Note: the PDK is modified. The flow below ran on IHP SG13G2 with a modified .lib file, in which the cells' delays, pin capacitances and power were randomly rescaled. The results are therefore not those of the original IHP SG13G2. The other PDK files (.lef, .gds, wire RC) are unchanged.

File: src/rtl/isa_pkg.sv
// Shared fetch/decode definitions: NOP encoding, fetch FSM states, instruction field positions.
// Latency: n/a (types and constants only).
// Backpressure: n/a.
package isa_pkg;

  // Placed on the decoder bus whenever no real instruction is present.
  localparam logic [31:0] NOP_INSTR = 32'h0000_0000;

  // Byte increment between sequential instructions.
  localparam int PC_STEP_DEF = 4;

  // Fetch sequencer states.
  typedef enum logic [1:0] {
    FETCH = 2'd0,  // free to issue a request
    WAIT  = 2'd1,  // one request outstanding, address held
    DROP  = 2'd2   // outstanding response belongs to a squashed path
  } fetch_state_t;

  // Instruction field positions, shared with the decoder.
  localparam int OPCODE_LSB = 0;
  localparam int OPCODE_MSB = 6;
  localparam int RD_LSB     = 7;
  localparam int RD_MSB     = 11;
  localparam int FUNCT3_LSB = 12;
  localparam int FUNCT3_MSB = 14;
  localparam int RS1_LSB    = 15;
  localparam int RS1_MSB    = 19;
  localparam int RS2_LSB    = 20;
  localparam int RS2_MSB    = 24;
  localparam int FUNCT7_LSB = 25;
  localparam int FUNCT7_MSB = 31;

endpackage

File: src/rtl/fetch_fifo.sv
// Small synchronous FIFO holding fetched {pc, instruction} entries; head is visible combinationally.
// Latency: a push is visible at the head the cycle after the push edge.
// Backpressure: none internally; the caller only pushes when a slot is free. Flush beats push and pop.
module fetch_fifo #(
  parameter int W     = 64,
  parameter int DEPTH = 2,
  localparam int AW   = (DEPTH > 1) ? $clog2(DEPTH) : 1,
  localparam int CW   = AW + 1
) (
  input  logic          clk,
  input  logic          rst,
  input  logic          push,
  input  logic [W-1:0]  push_dat,
  input  logic          pop,
  input  logic          flush,
  output logic [W-1:0]  head_dat,
  output logic [CW-1:0] count
);

  logic [W-1:0]  mem [DEPTH];
  logic [AW-1:0] wr_ptr;
  logic [AW-1:0] rd_ptr;
  logic          do_push;
  logic          do_pop;

  assign do_push = push && !flush;
  assign do_pop  = pop && !flush && (count != '0);

  // Storage write; contents need no reset because the head is qualified by count.
  always_ff @(posedge clk) begin
    if (do_push) begin
      mem[wr_ptr] <= push_dat;
    end
  end

  // Pointers and occupancy; flush empties the FIFO in one cycle.
  always_ff @(posedge clk or negedge rst) begin
    if (!rst) begin
      wr_ptr <= '0;
      rd_ptr <= '0;
      count  <= '0;
    end else if (flush) begin
      wr_ptr <= '0;
      rd_ptr <= '0;
      count  <= '0;
    end else begin
      if (do_push) begin
        wr_ptr <= wr_ptr + AW'(1);
      end
      if (do_pop) begin
        rd_ptr <= rd_ptr + AW'(1);
      end
      if (do_push && !do_pop) begin
        count <= count + CW'(1);
      end else if (do_pop && !do_push) begin
        count <= count - CW'(1);
      end
    end
  end

  assign head_dat = mem[rd_ptr];

endmodule

File: src/rtl/fetch_unit.sv
// Instruction fetch front end: PC generation, req/ack memory fetch, small FIFO to the decoder, branch redirect.
// Latency: zero-wait memory into an empty FIFO gives valid one cycle after the ack edge.
// Backpressure: stall holds the head; new requests issue only while a FIFO slot is (or becomes) free.
module fetch_unit
  import isa_pkg::*;
#(
  parameter int             bus      = 32,
  parameter int             DEPTH    = 2,
  parameter logic [bus-1:0] RESET_PC = '0,
  parameter int             PC_STEP  = PC_STEP_DEF
) (
  input  logic           clk,
  input  logic           rst,
  output logic           imem_req,
  output logic [bus-1:0] imem_addr,
  input  logic           imem_ack,
  input  logic [31:0]    imem_rdata,
  input  logic           stall,
  input  logic           branch_taken,
  input  logic [bus-1:0] branch_target,
  output logic [31:0]    instruction,
  output logic [bus-1:0] PCo,
  output logic           valid
);

  localparam int             CW   = ((DEPTH > 1) ? $clog2(DEPTH) : 1) + 1;
  localparam logic [CW-1:0]  FULL = CW'(DEPTH);
  localparam int             EW   = bus + 32;

  fetch_state_t   state;
  fetch_state_t   state_nxt;
  logic [bus-1:0] fetch_pc;
  logic           fetch_en;
  logic [CW-1:0]  count;
  logic [EW-1:0]  head_dat;
  logic           hs;
  logic           push;
  logic           pop;
  logic           space;

  // Handshake completes whenever ack meets an asserted request.
  assign hs    = imem_req && imem_ack;
  // A squashed-path response never reaches the FIFO.
  assign push  = hs && !branch_taken;
  assign pop   = valid && !stall;
  // A slot being vacated this cycle counts as free.
  assign space = (count < FULL) || pop;

  assign valid       = (count != '0);
  assign instruction = valid ? head_dat[31:0] : NOP_INSTR;
  assign PCo         = valid ? head_dat[EW-1:32] : '0;
  assign imem_addr   = fetch_pc;

  // Holds requests off for one cycle after reset release so req never races the release edge.
  always_ff @(posedge clk or negedge rst) begin
    if (!rst) begin
      fetch_en <= 1'b0;
    end else begin
      fetch_en <= 1'b1;
    end
  end

  // FSM state register.
  always_ff @(posedge clk or negedge rst) begin
    if (!rst) begin
      state <= FETCH;
    end else begin
      state <= state_nxt;
    end
  end

  // FSM next state: an unanswered request becomes WAIT, or DROP if its path was squashed.
  always_comb begin
    state_nxt = state;
    unique case (state)
      FETCH: begin
        if (imem_req && !imem_ack) begin
          state_nxt = branch_taken ? DROP : WAIT;
        end
      end
      WAIT: begin
        if (imem_ack) begin
          state_nxt = FETCH;
        end else if (branch_taken) begin
          state_nxt = DROP;
        end
      end
      DROP: begin
        if (imem_ack) begin
          state_nxt = FETCH;
        end
      end
      default: state_nxt = FETCH;
    endcase
  end

  // FSM outputs: request while waiting, or when idle with room in the FIFO.
  always_comb begin
    imem_req = 1'b0;
    unique case (state)
      FETCH:   imem_req = fetch_en && space;
      WAIT:    imem_req = 1'b1;
      DROP:    imem_req = 1'b0;
      default: imem_req = 1'b0;
    endcase
  end

  // PC register: redirect has priority; otherwise advance on each accepted word (wraps modulo 2^bus).
  always_ff @(posedge clk or negedge rst) begin
    if (!rst) begin
      fetch_pc <= RESET_PC;
    end else if (branch_taken) begin
      fetch_pc <= branch_target;
    end else if (push) begin
      fetch_pc <= fetch_pc + bus'(PC_STEP);
    end
  end

  fetch_fifo #(
    .W     (EW),
    .DEPTH (DEPTH)
  ) u_fifo (
    .clk      (clk),
    .rst      (rst),
    .push     (push),
    .push_dat ({fetch_pc, imem_rdata}),
    .pop      (pop),
    .flush    (branch_taken),
    .head_dat (head_dat),
    .count    (count)
  );

endmodule

File: config.mk
export PLATFORM = ihp-sg13g2
export DESIGN_NAME = fetch_unit
export DESIGN_NICKNAME = d
export VERILOG_FILES = /design/src/rtl/isa_pkg.sv /design/src/rtl/fetch_fifo.sv /design/src/rtl/fetch_unit.sv
export SDC_FILE = /design/constraint.sdc
export NUM_CORES = 1
export LEC_CHECK = 0
export BUFFER_PORTS_ARGS = -buffer_cell sg13g2_buf_2
export CELL_PAD_IN_SITES_DETAIL_PLACEMENT = 1
export CELL_PAD_IN_SITES_GLOBAL_PLACEMENT = 2
export CORE_MARGIN = 20
export CORE_UTILIZATION = 39
export DETAILED_ROUTE_END_ITERATION = 8
export LIB_FILES = /design/modified/sg13g2_stdcell_typ_1p20V_25C.lib
export PLACE_DENSITY_LB_ADDON = 0.1
export SLEW_MARGIN = 20
export SYNTH_ARGS = -nofsm -noshare
export SYNTH_HDL_FRONTEND = slang
export SYNTH_SLANG_ARGS = --single-unit
File: constraint.sdc
create_clock -name clk -period 1.9 [get_ports clk]
set_input_delay 0.38 -clock clk [delete_from_list [all_inputs] [get_ports clk]]
set_output_delay 0.38 -clock clk [all_outputs]
set_load 0.02 [all_outputs]
File: ihp-sg13g2_excerpts/config.mk
# Excerpt of ihp-sg13g2/config.mk
# The design's config.mk overrides what is set with ?=.
export DONT_USE_CELLS += \
sg13g2_lgcp_1 \
sg13g2_sighold \
sg13g2_slgcp_1 \
sg13g2_dfrbp_2
export IO_PLACER_V ?= Metal2
export IO_PLACER_H ?= Metal3
export CORE_MARGIN ?= 17.5
export PLACE_DENSITY ?= 0.65
export MIN_ROUTING_LAYER    ?= Metal2
export MAX_ROUTING_LAYER    ?= Metal5
File: ihp-sg13g2_excerpts/tech.lef
# Excerpt of ihp-sg13g2/lef/sg13g2_tech.lef
LAYER Metal1
  TYPE ROUTING ;
  DIRECTION HORIZONTAL ;
  PITCH 0.42 ;
  WIDTH 0.16 ;
END Metal1
LAYER Metal2
  TYPE ROUTING ;
  DIRECTION VERTICAL ;
  PITCH 0.48 ;
  WIDTH 0.20 ;
END Metal2
LAYER Metal3
  TYPE ROUTING ;
  DIRECTION HORIZONTAL ;
  PITCH 0.42 ;
  WIDTH 0.20 ;
END Metal3
LAYER Metal4
  TYPE ROUTING ;
  DIRECTION VERTICAL ;
  PITCH 0.48 ;
  WIDTH 0.20 ;
END Metal4
LAYER Metal5
  TYPE ROUTING ;
  DIRECTION HORIZONTAL ;
  PITCH 0.42 ;
  WIDTH 0.20 ;
END Metal5
# Excerpt of ihp-sg13g2/lef/sg13g2_stdcell.lef
SITE CoreSite
  CLASS CORE ;
  SIZE 0.48 BY 3.78 ;
END CoreSite
File: ihp-sg13g2_excerpts/setRC.tcl
# Excerpt of ihp-sg13g2/setRC.tcl
# kohm/um and pF/um, for estimates until the routed wires are extracted.
set_layer_rc -layer Metal2 -resistance 2.53519E-03 -capacitance 1.69121E-04
set_layer_rc -layer Metal3 -resistance 1.54329E-03 -capacitance 1.82832E-04
set_layer_rc -layer Metal4 -resistance 6.31424E-04 -capacitance 1.66454E-04
set_layer_rc -layer Metal5 -resistance 6.84051E-04 -capacitance 8.57431E-05
set_wire_rc -signal -resistance 2.07259E-03 -capacitance 1.73072E-04
set_wire_rc -clock -resistance 2.48603E-03 -capacitance 1.44812E-04
File: ihp-sg13g2_excerpts/modified/cells.lib
/* Modified .lib (not the original IHP SG13G2 values) */
/* Excerpt of the modified library that the flow read. Cells: for some kinds of gate, the type with
   the most instances after synthesis of the first run. Some cells of the worst setup path after
   layout of the first run are included. Delay tables are given for some arcs of that path, cut to
   the rows and columns near its slews and loads. Where several tables fit an arc's edges, the
   slowest sets its delay; tables that set no delay on this path are left out. Further tables are
   examples, with their first few index points only. Everything else is left out. */
/* /design/modified/sg13g2_stdcell_typ_1p20V_25C.lib (modified) */
library (sg13g2_stdcell_typ_1p20V_25C) {
  delay_model : table_lookup;
  capacitive_load_unit (1,pf);
  leakage_power_unit : "1pW";
  time_unit : "1ns";
  voltage_unit : "1V";
  nom_voltage : 1.2;
  power_lut_template (POWER_7x7ds1) {
    variable_1 : input_transition_time;
    variable_2 : total_output_net_capacitance;
  }
  lu_table_template (TIMING_DELAY_7x7ds1) {
    variable_1 : input_net_transition;
    variable_2 : total_output_net_capacitance;
  }
  power_lut_template (passive_POWER_7x1ds1) {
    variable_1 : input_transition_time;
  }
  cell (sg13g2_a21oi_1) {
    area : 9.072;
    cell_leakage_power : 215.217;
    pin (Y) {
      direction : "output";
      function : "!((A1*A2)+B1)";
      max_capacitance : 0.3;
      timing () {
        related_pin : "A1";
        timing_sense : negative_unate;
        timing_type : combinational;
        cell_rise (TIMING_DELAY_7x7ds1) {
          index_1 ("0.0186, 0.0966");
          index_2 ("0.001, 0.0234");
          values ( \
            "0.0703653, 0.268054", \
            "0.108972, 0.316743" \
          );
        }
      }
    }
    pin (A1) {
      direction : "input";
      capacitance : 0.00289336;
    }
    pin (A2) {
      direction : "input";
      capacitance : 0.00292751;
    }
    pin (B1) {
      direction : "input";
      capacitance : 0.00276316;
    }
  }
  cell (sg13g2_and2_1) {
    area : 9.072;
    cell_leakage_power : 283.477;
    pin (X) {
      direction : "output";
      function : "(A*B)";
      max_capacitance : 0.3;
      timing () {
        related_pin : "A";
        timing_sense : positive_unate;
        timing_type : combinational;
        cell_rise (TIMING_DELAY_7x7ds1) {
          index_1 ("0.0186, 0.0966");
          index_2 ("0.001, 0.0234, 0.039");
          values ( \
            "0.108728, 0.221534, 0.293207", \
            "0.161519, 0.275922, 0.34747" \
          );
        }
      }
    }
    pin (A) {
      direction : "input";
      capacitance : 0.00249171;
    }
    pin (B) {
      direction : "input";
      capacitance : 0.0024854;
    }
  }
  cell (sg13g2_buf_1) {
    area : 7.2576;
    cell_leakage_power : 143.412;
    pin (X) {
      direction : "output";
      function : "A";
      max_capacitance : 0.3;
      timing () {
        related_pin : "A";
        timing_sense : positive_unate;
        timing_type : combinational;
        cell_fall (TIMING_DELAY_7x7ds1) {
          index_1 ("0.0186, 0.0966, 0.174");
          index_2 ("0.0234, 0.039, 0.0648");
          values ( \
            "0.0992597, 0.131352, 0.184155", \
            "0.130765, 0.162918, 0.215763", \
            "0.150387, 0.18264, 0.235626" \
          );
        }
      }
    }
    pin (A) {
      direction : "input";
      capacitance : 0.00233129;
    }
  }
  cell (sg13g2_dfrbpq_1) {
    area : 48.9888;
    cell_leakage_power : 791.3;
    pin (Q) {
      direction : "output";
      function : "IQ";
      max_capacitance : 0.3;
      timing () {
        related_pin : "CLK";
        timing_sense : non_unate;
        timing_type : rising_edge;
        cell_rise (TIMING_DELAY_7x7ds1) {
          index_1 ("0.0186, 0.0966");
          index_2 ("0.001, 0.0234");
          values ( \
            "0.215711, 0.305747", \
            "0.267559, 0.358389" \
          );
        }
      }
    }
    pin (CLK) {
      direction : "input";
      capacitance : 0.00285277;
      internal_power () {
        rise_power (passive_POWER_7x1ds1) {
          index_1 ("0.0186, 0.0966, 0.174");
          values ( \
            "0.00950025, 0.00916803, 0.00919073" \
          );
        }
      }
    }
    pin (D) {
      direction : "input";
      capacitance : 0.00146221;
    }
    pin (RESET_B) {
      direction : "input";
      capacitance : 0.00523926;
    }
    ff (IQ,IQN) {
      clear : "RESET_B'";
      clocked_on : "CLK";
      next_state : "D";
    }
  }
  cell (sg13g2_inv_1) {
    area : 5.4432;
    cell_leakage_power : 107.735;
    pin (Y) {
      direction : "output";
      function : "!(A)";
      max_capacitance : 0.3;
      timing () {
        related_pin : "A";
        timing_sense : negative_unate;
        timing_type : combinational;
        cell_rise (TIMING_DELAY_7x7ds1) {
          index_1 ("0.0186, 0.0966, 0.174");
          index_2 ("0.001, 0.0234");
          values ( \
            "0.0220042, 0.0908397", \
            "0.0426217, 0.136296", \
            "0.0529215, 0.172302" \
          );
        }
      }
    }
    pin (A) {
      direction : "input";
      capacitance : 0.00312552;
    }
  }
  cell (sg13g2_mux2_1) {
    area : 18.144;
    cell_leakage_power : 495.141;
    pin (X) {
      direction : "output";
      function : "(!S*A0)+(S*A1)";
      max_capacitance : 0.3;
      timing () {
        related_pin : "A0";
        timing_sense : positive_unate;
        timing_type : combinational;
        cell_rise (TIMING_DELAY_7x7ds1) {
          index_1 ("0.0186, 0.0966");
          index_2 ("0.001, 0.0234");
          values ( \
            "0.0917597, 0.173782", \
            "0.133007, 0.215416" \
          );
        }
      }
      internal_power () {
        related_pin : "S";
        rise_power (POWER_7x7ds1) {
          index_1 ("0.0186, 0.0966");
          index_2 ("0.001, 0.0234, 0.039");
          values ( \
            "0.0103475, 0.0107814, 0.0108128", \
            "0.0102434, 0.0106553, 0.0107218" \
          );
        }
      }
    }
    pin (A0) {
      direction : "input";
      capacitance : 0.00294738;
    }
    pin (A1) {
      direction : "input";
      capacitance : 0.00305769;
    }
    pin (S) {
      direction : "input";
      capacitance : 0.00535333;
    }
  }
  cell (sg13g2_nand2_1) {
    area : 7.2576;
    cell_leakage_power : 104.807;
    pin (Y) {
      direction : "output";
      function : "!(A*B)";
      max_capacitance : 0.3;
      internal_power () {
        related_pin : "B";
        rise_power (POWER_7x7ds1) {
          index_1 ("0.0186, 0.0966, 0.174");
          index_2 ("0.001, 0.0234");
          values ( \
            "0.00201406, 0.00216639", \
            "0.00185655, 0.00202584", \
            "0.00197667, 0.00196217" \
          );
        }
      }
    }
    pin (A) {
      direction : "input";
      capacitance : 0.00317452;
    }
    pin (B) {
      direction : "input";
      capacitance : 0.00327593;
    }
  }
  cell (sg13g2_nand4_1) {
    area : 10.8864;
    pin (Y) {
      direction : "output";
      function : "!(A*B*C*D)";
      max_capacitance : 0.3;
      timing () {
        related_pin : "C";
        timing_sense : negative_unate;
        timing_type : combinational;
        cell_fall (TIMING_DELAY_7x7ds1) {
          index_1 ("0.0186, 0.0966, 0.174");
          index_2 ("0.001, 0.0234");
          values ( \
            "0.0760221, 0.246829", \
            "0.100646, 0.275618", \
            "0.117852, 0.300643" \
          );
        }
      }
    }
    pin (A) {
      direction : "input";
      capacitance : 0.00315813;
    }
    pin (B) {
      direction : "input";
      capacitance : 0.00331137;
    }
    pin (C) {
      direction : "input";
      capacitance : 0.00333198;
    }
    pin (D) {
      direction : "input";
      capacitance : 0.00329927;
    }
  }
  cell (sg13g2_nor4_2) {
    area : 21.7728;
    cell_leakage_power : 357.168;
    pin (Y) {
      direction : "output";
      function : "!(A+B+C+D)";
      max_capacitance : 0.6;
      timing () {
        related_pin : "C";
        timing_sense : negative_unate;
        timing_type : combinational;
        cell_rise (TIMING_DELAY_7x7ds1) {
          index_1 ("0.0966, 0.174");
          index_2 ("0.001, 0.0468");
          values ( \
            "0.138198, 0.471155", \
            "0.157296, 0.5003" \
          );
        }
      }
    }
    pin (A) {
      direction : "input";
      capacitance : 0.00466469;
    }
    pin (B) {
      direction : "input";
      capacitance : 0.0046309;
    }
    pin (C) {
      direction : "input";
      capacitance : 0.00459437;
    }
    pin (D) {
      direction : "input";
      capacitance : 0.00448252;
    }
  }
  cell (sg13g2_o21ai_1) {
    area : 9.072;
    cell_leakage_power : 259.612;
    pin (Y) {
      direction : "output";
      function : "!((A1+A2)*B1)";
      max_capacitance : 0.3;
      timing () {
        related_pin : "A2";
        timing_sense : negative_unate;
        timing_type : combinational;
        cell_fall (TIMING_DELAY_7x7ds1) {
          index_1 ("0.0966, 0.174, 0.3294");
          index_2 ("0.001, 0.0234");
          values ( \
            "0.0875918, 0.236237", \
            "0.10538, 0.276713", \
            "0.126423, 0.341893" \
          );
        }
      }
    }
    pin (A1) {
      direction : "input";
      capacitance : 0.00293325;
    }
    pin (A2) {
      direction : "input";
      capacitance : 0.00290632;
    }
    pin (B1) {
      direction : "input";
      capacitance : 0.00279238;
    }
  }
  cell (sg13g2_or4_1) {
    area : 14.5152;
    cell_leakage_power : 163.824;
    pin (X) {
      direction : "output";
      function : "(A+B+C+D)";
      max_capacitance : 0.3;
      timing () {
        related_pin : "A";
        timing_sense : positive_unate;
        timing_type : combinational;
        cell_fall (TIMING_DELAY_7x7ds1) {
          index_1 ("0.174, 0.3294, 0.6408");
          index_2 ("0.001, 0.0234");
          values ( \
            "0.289249, 0.398714", \
            "0.32447, 0.436626", \
            "0.372343, 0.490515" \
          );
        }
      }
    }
    pin (A) {
      direction : "input";
      capacitance : 0.00266549;
    }
    pin (B) {
      direction : "input";
      capacitance : 0.00257206;
    }
    pin (C) {
      direction : "input";
      capacitance : 0.00253832;
    }
    pin (D) {
      direction : "input";
      capacitance : 0.00245376;
    }
  }
  cell (sg13g2_tiehi) {
    area : 7.2576;
    cell_leakage_power : 118.455;
    pin (L_HI) {
      direction : "output";
      function : "1";
    }
  }
  cell (sg13g2_xnor2_1) {
    area : 14.5152;
    cell_leakage_power : 196.715;
    pin (Y) {
      direction : "output";
      function : "!(A^B)";
      max_capacitance : 0.3;
      timing () {
        related_pin : "B";
        timing_sense : positive_unate;
        timing_type : combinational;
        when : "A";
        cell_rise (TIMING_DELAY_7x7ds1) {
          index_1 ("0.0966, 0.174");
          index_2 ("0.001, 0.0234");
          values ( \
            "0.166549, 0.279979", \
            "0.201987, 0.316901" \
          );
        }
      }
    }
    pin (A) {
      direction : "input";
      capacitance : 0.00556557;
    }
    pin (B) {
      direction : "input";
      capacitance : 0.00503743;
    }
  }
}
# results with the modified .lib
======== Cells and area after synthesis of the first run, for the excerpt's cell types ========
cells by type
  library cell                   count  area of all instances (sq um)
  dfrbpq_1                       167    8181.1
  mux2_1                         131    2376.9
  nand2_1                        100    725.8
  a21oi_1                        68     616.9
  buf_1                          35     254.0
  xnor2_1                        31     450.0
  o21ai_1                        29     263.1
  nor4_2                         12     261.3
  nand4_1                        10     108.9
  inv_1                          9      49.0
  and2_1                         4      36.3
  or4_1                          1      14.5
  tiehi                          1      7.3
  types not in the excerpt (16)  142    1438.8
  total                          740    14783.7

======== Worst setup path after layout of the first run, arc by arc ========
Loads are pin plus wire capacitance. Wire resistance can move a delay away from a plain table lookup.
launch
  path type ............................... register -> register
  launch clock arrival .................... 0.3357 ns
arc by arc
  library cell  pins      edge in and out  input wire delay (ns)  input transition (ns)  fanout  load capacitance (pF)  arc delay (ns)
  dfrbpq_1      CLK -> Q  rise -> rise     0.0000                 0.0267                 3       0.0132                 0.2700
  nand4_1       C -> Y    rise -> fall     0.0000                 0.0857                 3       0.0170                 0.2214
  or4_1         A -> X    fall -> fall     0.0003                 0.2073                 1       0.0048                 0.3153
  buf_4         A -> X    fall -> fall     0.0000                 0.0594                 7       0.0559                 0.1093
  buf_1         A -> X    fall -> fall     0.0026                 0.0531                 7       0.0440                 0.1552
  nor4_2        C -> Y    fall -> rise     0.0005                 0.1297                 1       0.0077                 0.1954
  xnor2_1       B -> Y    rise -> rise     0.0001                 0.1588                 1       0.0036                 0.2085
  o21ai_1       A2 -> Y   rise -> fall     0.0000                 0.1383                 1       0.0038                 0.1169
at the end point
  data arrival time ....................... 1.9314 ns
  data required time ...................... 2.0573 ns
  path slack .............................. 0.1259 ns

# results with the modified .lib
==> summary.md, run 1 <==
| Metric | Value |
|---|---|
| Result of the run | finished, violations left |
| Violations in the final reports | max-fanout violations |
| Number of fill cells in the layout | 2379 |
| Number of rows created at floorplan | 50 |
| Wire length on Metal2 | 17270 um |
| Maximum root-to-sink buffer count | 3 |
| Final number of setup-violating endpoints | 0 |
| Number of synthesis warnings | 1 |
| Cell internal pwr | 8.519 mW |
| Via count of the first global-routing pass | 7004 |
| Number of input and output port buffers inserted | 166 |
| R2r endpoint | imem_addr[25]$_DFFE_PN0P_ |
| Launch instance of the worst min-delay path | branch_taken |
| Worst-path maximum fanout | 7 |
| Detailed-route wire length per cell | 28.00 um |
| Well-Tap Cells | 0 |
| Top area cells in the synthesized netlist | sg13g2_dfrbpq_1 55%, sg13g2_mux2_1 16%, sg13g2_nand2_1 4.9% |
| Critical path arrival | 1.93 ns |
| Area of all sequential standard cells | 8183 um^2 |
| Antenna Nets Post-Route | 0 |
| Iteration-0 DRC Markers | 216 |
| Final standard cell area without fillers | 19260 um^2 |
| Hold WC Path Type | primary input to register |
| Via count | 6062 |
| Die width | 234.7 um |
| Upper clock frequency limit | 563.7 MHz |
| GRT Total Usage | 0.07820 |
| Number of antenna violations at the first check in global routing | 0 |
| Terminating pin of the worst hold path | u_fifo.wr_ptr$_DFFE_PN0P_ |
| Area of the placeable core | 36740 um^2 |
| Pins over their fanout limit | 1 |
| # H-tree levels | 5 |
| Final setup TNS | 0 ns |
| CTS tree | built |
| CTS Root Cell | sg13g2_buf_8 |
| Global-route wire length before repair | 49390 um |
| Commonest non-fill, non-tap cell in the layout | sg13g2_buf_2 |
| Cell taking the most area after synthesis | sg13g2_dfrbpq_1 |
| Synth Area per Inst | 19.98 um^2 |
| Synth Register Bits | 167 |
| Fraction of power consumed by sequential logic | 0.504 |
| Critical-path cell list | nand4_1 -> or4_1 -> buf_4 -> buf_1 -> nor4_2 -> xnor2_1 -> o21ai_1 |
| Final instance count without filler cells | 1143 |
| Via count normalized by instance count | 5.304 |
| Number of iterations in the first detailed-routing pass | 4 |
| Number of cells after detailed placement | 1087 |
| Initial core utilization | 0.4024 |
| Routed wire length | 32000 um |
| Number of remaining DRC errors | 0 |
| Metal4 wire length | 210 um |
| N_diodes | 0 |
| Peak per-stage delay on the critical path | 0.32 ns |
| Power density normalized to cell area | 567.3 nW/um^2 |
| WL Metal3 | 14520 um |
| Worst R2R Start | imem_addr[12]$_DFFE_PN0P_ |
| P_leak | 2150 nW |
| Largest net degree at the start of global routing | 17 |
| Total of max-cap violations | 0 |
| Multi-input combinational cell area | 5939 um^2 |
| Instance area after placement | 17710 um^2 |
| Register clock-pin slew on the reported worst setup and hold paths | 0.03 ns |
| Netlist Area Pre-Place | 14780 um^2 |
| Final Max Tran Viols | 0 |
| CTS hold repair buffers | 0 |
| Setup slack of the worst register-to-register path | 0.13 ns |
| GP Congestion | 0.5314 |
| Relative contribution of combinational cells to total power | 0.168 |
| Number of ports placed on the die boundary | 167 |
| Total die area | 55080 um^2 |
| Sequential share of the synthesized area | 0.5534 |
| IR Drop Worst-Case VDD | 11.30 mV |
| Inserted Clock Buffers | 49 |
| WP data required | 2.06 ns |
| Grt ovf | 0 |
| Commonest non-fill, non-tap cells in the layout | 182 x sg13g2_buf_2, 166 x sg13g2_dfrbpq_1, 131 x sg13g2_mux2_1 |
| Cell count after synthesis | 740 |
| Library cell contributing the largest single delay on the critical path | sg13g2_or4_1 |
| Yosys top cell area share | 0.5534 |
| Slew at the pin closest to its max-slew limit | 0.3204 ns |
| Final HPWL from detailed placement | 25120 um |
| # nets final | 1207 |
| Least setup slack across all paths after layout | 0.1259 ns |
| Hold Crit Depth | 2 |
| Startpoint class of the critical path | register |
| Relative area change from synthesis to final layout | 30.30% |
| Unrepaired setup endpoints after global routing | no |
| Sw Share | 0.2202 |
| Worst-skew pair later-pin latency | 0.35 ns |
| Critical Path Sink Type | register |
| DIE HEIGHT | 234.7 um |
| Clock period minus final worst setup slack | 1.774 ns |
| Proportion of power drawn by the clock network | 0.328 |
| Critical path class | register to register |
| Depth of the worst register-to-register path | 7 |
| Final period utilization | 0.9337 |
| Pre-CTS WS | 0.07627 ns |
| Number of failing hold endpoints at the final stage | 0 |
| Final Hold Slack | 0.1981 ns |
| Clock sinks | 167 |
| Number of different library cells in the post-synthesis netlist | 29 |
| Ratio of cells with drive above 1 in the final layout | 0.2318 |
| Relative slew slack | 0.8722 |
| Switching power | 2.407 mW |
| Skew final | 0.01702 ns |
[layer usage]
layer / track usage / vias up / share of wire
Metal5: 0 / - / 0
Metal3: 0.1277 / 32 / 0.45
Metal1: - / 3334 / -
Metal2: 0.1919 / 2696 / 0.54
Metal4: 0 / 0 / 0.0066
[layout make-up]
cell class / instances / share of cell area
repair buffers: 284 / 0.1357
clock buffers: 49 / 0.07808
flip-flops and latches: 167 / 0.4248
clock inverters: 7 / 0.001978
tie cells: 129 / 0.04860
inverters: 9 / 0.002543
multi-input cells: 498 / 0.3083
[flip-flops by register name, indices dropped and copies added (netlist names)]
signal         flops
u_fifo.count       2
state              2
fetch_en           1
u_fifo.rd_ptr      1
u_fifo.wr_ptr      1
imem_addr         32
u_fifo.mem       128
[worst max path at each step]
| stage | endpoint | startpoint | slack (ns) | depth (start not counted) |
|---|---|---|---|---|
| global route | instruction[20] | u_fifo.count[0]$_DFFE_PN0P_ | 0.003 | 6 |
| floorplan | imem_addr[27]$_DFFE_PN0P_ | imem_addr[12]$_DFFE_PN0P_ | 0.27 | 8 |
| detailed placement | u_fifo.mem[0][33]$_DFFE_PP_ | stall | 0.08 | 7 |
| finish | imem_addr[25]$_DFFE_PN0P_ | imem_addr[12]$_DFFE_PN0P_ | 0.13 | 7 |
| CTS | PCo[2] | u_fifo.rd_ptr$_DFFE_PN0P_ | 0.03 | 6 |
| global placement | imem_addr[14]$_DFFE_PN0P_ | stall | 0.12 | 8 |
[power by group through the flow]
stage          clock [mW]  sequential [mW]  combinational [mW]
4_1_cts              3.64             5.52                1.87
2_1_floorplan           0             5.48                1.22
3_5_place_dp            0             5.55                1.85
3_3_place_gp            0             5.53                1.83
5_1_grt              3.81             5.59                2.04
6_report             3.58             5.51                1.84
[synthesized netlist by cell type]
cell type        count
sg13g2_inv_1         9
sg13g2_and3_1        1
sg13g2_o21ai_1      29
sg13g2_xor2_1        3
sg13g2_and2_1        4
sg13g2_nor4_2       12
sg13g2_xnor2_1      31
sg13g2_buf_16        1
sg13g2_dfrbpq_1    167
sg13g2_and4_1        3
sg13g2_nand2_1     100
sg13g2_buf_1        35
sg13g2_buf_4         1
sg13g2_or4_1         1
sg13g2_nand2b_1     65
sg13g2_buf_8         3
sg13g2_mux2_2        2
sg13g2_a21oi_1      68
sg13g2_nand3b_1      2
sg13g2_nor4_1        9
sg13g2_tiehi         1
sg13g2_nor3_1        8
sg13g2_mux2_1      131
sg13g2_or2_2         1
sg13g2_nand4_1      10
sg13g2_buf_2        25
sg13g2_or2_1         1
sg13g2_nor2_1       10
sg13g2_nand3_1       7
[critical path, delay by kind of cell (launching register included)]
family | cells | cell delay [ns]
AND/OR/NAND/NOR | 3 | 0.74
flip-flops | 1 | 0.27
buffers and inverters | 2 | 0.27
XOR/XNOR | 1 | 0.21
AO/OA/AOI/OAI | 1 | 0.12
[logic make-up after synthesis]
kind of cell           synth area share
other                         0.0004909
AO/OA/AOI/OAI                   0.05952
XOR/XNOR                        0.03338
flip-flops                       0.5534
multiplexers                     0.1635
AND/OR/NAND/NOR                  0.1451
buffers and inverters           0.04467
[per-stage QoR]
stage,utilization,power (mW)
after detailed placement,0.4820,7.405
after floorplan,-,6.701
after CTS,0.5240,11.04
final,0.5243,10.93
after global routing,0.5243,11.45
after global placement,0.4820,7.365
[timing repair]
action,in CTS,in global routing
resized for setup,1,4
setup endpoints to repair,8,40
setup buffers,0,0
gates cloned,0,0
Note: power is estimated with default switching activity, not from simulation.
==> run 2: changes to the inputs <==
- CORE_UTILIZATION: 39 -> 42
- clock period: 1.9 -> 2.2 ns (I/O delays scaled with it)
# results with the modified .lib
==> run 2 against run 1 <==
  * The run still ends with max-fanout violations unresolved
  * Core utilization rose by 3.2 points
  * Non-clock buffer count fell by 17
  * Die area down 5.9%
  * Clock-buffer cell count is the same
  * Setup slack improved by 0.048 ns
  * Hold slack better by 0.068 ns
  * Clock power decreased by 14%
  * Total power fell by 14%
  * Via count grew 4.0%
  * Register-to-register slack better by 0.05 ns
  * Sequential share of layout area is 0.81 points higher
  * Critical path type unchanged
  * Largest cell class unchanged
==> summary.md, run 2 (synthesis gave the netlist of run 1 again) <==
| Metric | Value |
|---|---|
| Relative area change from synthesis to final layout | 27.84% |
| Via count of the first global-routing pass | 7090 |
| Critical-path cell list | nand4_1 -> or4_1 -> buf_1 -> nor4_2 -> xor2_1 -> mux2_1 |
| Final standard cell area without fillers | 18900 um^2 |
| Final HPWL from detailed placement | 25910 um |
| CTS Root Cell | sg13g2_buf_8 |
| Pins over their fanout limit | 1 |
| GRT Total Usage | 0.08539 |
| Global-route wire length before repair | 50720 um |
| Well-Tap Cells | 0 |
| Maximum root-to-sink buffer count | 3 |
| CTS tree | built |
| Number of post-CTS setup repair buffers | 0 |
| Switching power | 2.115 mW |
| Grt ovf | 0 |
| Total die area | 51810 um^2 |
| Cell internal pwr | 7.323 mW |
| Number of input and output port buffers inserted | 166 |
| Number of antenna violations at the first check in global routing | 0 |
| Result of the run | finished, violations left |
| Critical path arrival | 2.20 ns |
| Power density normalized to cell area | 499.5 nW/um^2 |
| Number of flip-flops under the largest register name | 128 |
| Final Max Tran Viols | 0 |
| Relative slew slack | 0.8760 |
| Hold WC Path Type | primary input to register |
| Final setup TNS | 0 ns |
| Violations in the final reports | max-fanout violations |
| N_diodes | 0 |
| Fraction of power consumed by sequential logic | 0.508 |
| Initial core utilization | 0.4353 |
| IR Drop Worst-Case VDD | 5.384 mV |
| GP Congestion | 0.5443 |
| Inserted Clock Buffers | 49 |
| Critical path class | register to register |
| Unrepaired setup endpoints after global routing | no |
| Die width | 227.6 um |
| Critical Path Sink Type | register |
| Ratio of cells with drive above 1 in the final layout | 0.2114 |
| Commonest non-fill, non-tap cells in the layout | 173 x sg13g2_buf_2, 167 x sg13g2_dfrbpq_1, 131 x sg13g2_mux2_1 |
| Sw Share | 0.2241 |
| Worst-path maximum fanout | 8 |
| Clock sinks | 167 |
| Number of ports placed on the die boundary | 167 |
| Library cell contributing the largest single delay on the critical path | sg13g2_or4_1 |
| CTS hold repair buffers | 0 |
| Commonest non-fill, non-tap cell in the layout | sg13g2_buf_2 |
| Proportion of power drawn by the clock network | 0.326 |
| Relative contribution of combinational cells to total power | 0.166 |
| Iteration-0 DRC Markers | 292 |
| # H-tree levels | 5 |
| DIE HEIGHT | 227.6 um |
| Final number of setup-violating endpoints | 0 |
| Area of the placeable core | 33970 um^2 |
| Skew final | 0.006352 ns |
| Instance area after placement | 17350 um^2 |
| Gates resized, CTS repair | 0 |
| P_leak | 1830 nW |
| Largest net degree at the start of global routing | 17 |
| Clock period minus final worst setup slack | 2.026 ns |
| Number of rows created at floorplan | 48 |
| Total of max-cap violations | 0 |
| Final period utilization | 0.9209 |
| WP data required | 2.38 ns |
| Startpoint class of the critical path | register |
| # nets final | 1190 |
| Number of iterations in the first detailed-routing pass | 6 |
| Detailed-route wire length per cell | 29.26 um |
| Slew at the pin closest to its max-slew limit | 0.3109 ns |
| Peak per-stage delay on the critical path | 0.47 ns |
| Upper clock frequency limit | 493.6 MHz |
| Register containing the most flip-flops in the final layout | u_fifo.mem |
| Worst-skew pair later-pin latency | 0.34 ns |
| Number of failing hold endpoints at the final stage | 0 |
| Routed wire length | 32950 um |
| Antenna Nets Post-Route | 0 |
| Via count normalized by instance count | 5.599 |
| Register clock-pin slew on the reported worst setup and hold paths | 0.02 ns |
| Number of remaining DRC errors | 0 |
| Via count | 6304 |
run 2: changes by cell type in the layout (fill, tap and decap cells not counted):
| cell | previous run | this run |
|---|---|---|
| sg13g2_dfrbpq_2 | 1 | 0 |
| sg13g2_buf_8 | 44 | 33 |
| sg13g2_buf_1 | 85 | 94 |
| sg13g2_buf_2 | 182 | 173 |
| sg13g2_dfrbpq_1 | 166 | 167 |
| sg13g2_buf_4 | 6 | 0 |
run 2: power by group through the flow:
| stage | combinational (mW) | clock (mW) | sequential [mW] |
|---|---|---|---|
| after floorplan | 1.05 | 0 | 4.73 |
| after global placement | 1.52 | 0 | 4.78 |
| after detailed placement | 1.57 | 0 | 4.82 |
| after CTS | 1.59 | 3.12 | 4.80 |
| after global routing | 1.73 | 3.25 | 4.86 |
| final | 1.57 | 3.08 | 4.79 |
run 2: final timing paths:
path | depth (start not counted) | slack, ns | to | startpoint
worst max-delay path | 6 | 0.17 | imem_addr[29]$_DFFE_PN0P_ | imem_addr[13]$_DFFE_PN0P_
worst min-delay path | 2 | 0.27 | state[0]$_DFFE_PN0P_ | imem_ack
worst max register to register | 6 | 0.17 | imem_addr[29]$_DFFE_PN0P_ | imem_addr[13]$_DFFE_PN0P_
worst min register to register | 1 | 0.41 | state[0]$_DFFE_PN0P_ | state[1]$_DFFE_PN0P_
max in group asynchronous | 3 | 1.30 | imem_addr[27]$_DFFE_PN0P_ | rst
min in group asynchronous | 1 | 0.37 | imem_addr[13]$_DFFE_PN0P_ | rst
run 2: metrics by stage:
stage	setup slack [ns]	power, mW	util	hold slack, ns	cells
floorplan	0.5728	5.788	-	0.3666	868
global placement	0.2750	6.294	0.5109	0.3906	1070
detailed placement	0.2054	6.393	0.5109	0.4082	1070
CTS	0.02469	9.513	0.5563	0.2570	1126
global route	0.03282	9.840	0.5564	0.2513	1126
finish	0.1741	9.440	0.5564	0.2661	1126
run 2: final cells by class:
cell class                 instances  area (um^2)
inverter                           9        48.99
fill                            2171        15070
sequential                       167         8181
tie                              129        936.2
clock inverter                     7        38.10
timing repair buffer             267         2252
multi-input combinational        498         5939
clock buffer                      49         1504
run 2: worst max-delay path, delay by kind of cell, from the launching register on:
kind / cells / cell delay, ns
flops: 1 / 0.33
xor+xnor: 1 / 0.23
buf+inv: 1 / 0.21
mux: 1 / 0.16
simple gates: 3 / 0.92
run 2: metal layers:
layer   up-vias  GRT usage  wire length, um
Metal2     2946     0.2203            18410
Metal5        -          0                0
Metal1     3302          -                -
Metal3       56     0.1305            14240
Metal4        0  0.0007671              297
==> run 3: changes to the inputs <==
- CORE_ASPECT_RATIO: not set -> 0.9
- MAX_ROUTING_LAYER: not set -> Metal4
# results with the modified .lib
==> run 3 against run 2 <==
  * The run still ends with max-fanout violations unresolved
  * Hold slack improved by 0.028 ns
  * First-iteration DRC count down 36%
  * Total power shrank 0.19%
  * Final area about the same
  * Routed wire length is 0.69% lower
  * Flip-flop and latch count unchanged
  * Combinational power hardly changed
  * Clock skew fell by 0.0015 ns
  * Sequential share of layout area hardly changed
==> summary.md, run 3 (synthesis gave the netlist of run 1 again) <==
| Metric | Value |
|---|---|
| Power density normalized to cell area | 498.8 nW/um^2 |
| CTS Root Cell | sg13g2_buf_8 |
| Worst R2R Start | imem_addr[12]$_DFFE_PN0P_ |
| Upper clock frequency limit | 499.8 MHz |
| Relative slew slack | 0.8660 |
| Register containing the most flip-flops in the final layout | u_fifo.mem |
| Area of all sequential standard cells | 8181 um^2 |
| Final number of setup-violating endpoints | 0 |
| Inserted Clock Buffers | 49 |
| Detailed-route wire length per cell | 29.17 um |
| Via count normalized by instance count | 5.552 |
| CTS hold repair buffers | 0 |
| DIE HEIGHT | 218.0 um |
| N_diodes | 0 |
| Commonest non-fill, non-tap cell in the layout | sg13g2_buf_2 |
| Result of the run | finished, violations left |
| Number of flip-flops under the largest register name | 128 |
| Number of failing hold endpoints at the final stage | 0 |
| Worst-path maximum fanout | 8 |
| GP Congestion | 0.6989 |
| Final Hold Slack | 0.2944 ns |
| Timing startpoint of the critical path | imem_addr[12]$_DFFE_PN0P_ |
| Multi-input combinational cell area | 5935 um^2 |
| WP data required | 2.37 ns |
| Maximum root-to-sink buffer count | 3 |
| Via count | 6229 |
| Worst-skew pair later-pin latency | 0.34 ns |
| Relative area change from synthesis to final layout | 27.77% |
| Routed wire length | 32730 um |
| Instance area after placement | 17350 um^2 |
| Iteration-0 DRC Markers | 187 |
| Number of antenna violations at the first check in global routing | 0 |
| Critical path class | register to register |
| Global-route wire length before repair | 50480 um |
| Pins over their fanout limit | 1 |
| Final setup TNS | 0 ns |
| Gates resized, CTS repair | 0 |
| Final HPWL from detailed placement | 25470 um |
| Total die area | 51830 um^2 |
| Grt ovf | 0 |
| Number of post-CTS setup repair buffers | 0 |
| Startpoint class of the critical path | register |
| Die width | 237.8 um |
| Number of cells after detailed placement | 1066 |
| Critical Path Sink Type | register |
| Final instance count without filler cells | 1122 |
| Pre-CTS WS | 0.1973 ns |
| Hold WC Path Type | primary input to register |
| Commonest non-fill, non-tap cells in the layout | 173 x sg13g2_buf_2, 167 x sg13g2_dfrbpq_1, 131 x sg13g2_mux2_1 |
| Slew at the pin closest to its max-slew limit | 0.3361 ns |
| Number of rows created at floorplan | 46 |
| P_leak | 1871 nW |
| IR Drop Worst-Case VDD | 13.48 mV |
| GRT Total Usage | 0.1156 |
| Clock period minus final worst setup slack | 2.001 ns |
| Antenna Nets Post-Route | 0 |
| Register clock-pin slew on the reported worst setup and hold paths | 0.02 ns |
| Skew final | 0.004882 ns |
| Initial core utilization | 0.4310 |
| # nets final | 1186 |
| Critical path arrival | 2.17 ns |
| Least setup slack across all paths after layout | 0.1993 ns |
| Number of iterations in the first detailed-routing pass | 4 |
| Total of max-cap violations | 0 |
| Launch instance of the worst min-delay path | branch_taken |
| Unrepaired setup endpoints after global routing | no |
| Area of the placeable core | 34300 um^2 |
| CTS tree | built |
| Clock sinks | 167 |
| Number of ports placed on the die boundary | 167 |
| Well-Tap Cells | 0 |
| Number of input and output port buffers inserted | 166 |
| Number of remaining DRC errors | 0 |
| Final period utilization | 0.9094 |
| Violations in the final reports | max-fanout violations |
| Final standard cell area without fillers | 18890 um^2 |
| Largest net degree at the start of global routing | 17 |
| Number of fill cells in the layout | 2208 |
| Final Max Tran Viols | 0 |
| Via count of the first global-routing pass | 7031 |
| Ratio of cells with drive above 1 in the final layout | 0.2130 |
| # H-tree levels | 5 |
## run 3: cell type report
class / instances / share of cell area
Sequential cell: 167 / 0.4331
Inverter: 9 / 0.002593
Timing Repair Buffer: 263 / 0.1189
Tie cell: 129 / 0.04956
Clock buffer: 49 / 0.07963
Clock inverter: 7 / 0.002017
Multi-Input combinational cell: 498 / 0.3142
## run 3: final timing paths
path	slack [ns]	depth (start not counted)	endpoint
max in group asynchronous	1.31	3	imem_addr[1]$_DFFE_PN0P_
min reg2reg	0.42	1	u_fifo.mem[1][23]$_DFFE_PP_
min in group asynchronous	0.40	1	imem_addr[13]$_DFFE_PN0P_
max reg2reg	0.20	6	imem_addr[29]$_DFFE_PN0P_
min	0.29	2	u_fifo.count[0]$_DFFE_PN0P_
max	0.20	6	imem_addr[29]$_DFFE_PN0P_
## run 3: stage by stage
| stage | power (mW) | util |
|---|---|---|
| after detailed placement | 6.386 | 0.5057 |
| final | 9.422 | 0.5507 |
| after CTS | 9.492 | 0.5507 |
| after global routing | 9.823 | 0.5507 |
| after floorplan | 5.788 | - |
| after global placement | 6.297 | 0.5057 |
## run 3: layer usage
layer   vias up  track usage  wire length, um
Metal5        -            -                0
Metal4        0     0.001934              352
Metal3       57       0.1290            14070
Metal2     2870       0.2119            18310
Metal1     3302            -                -
## run 3: critical path, stage by stage, from the launching register on
cell and delay [ns]:
sg13g2_dfrbpq_1 0.36, sg13g2_nand4_1 0.25, sg13g2_or4_1 0.45, sg13g2_buf_1 0.21, sg13g2_nor4_2 0.19, sg13g2_xor2_1 0.23
sg13g2_mux2_1 0.15
## run 3: power breakdown
part | switching [mW] | total [mW] | internal (mW)
combinational | 0.757 | 1.55 | 0.797
clock | 1.02 | 3.07 | 2.05
sequential | 0.328 | 4.79 | 4.47
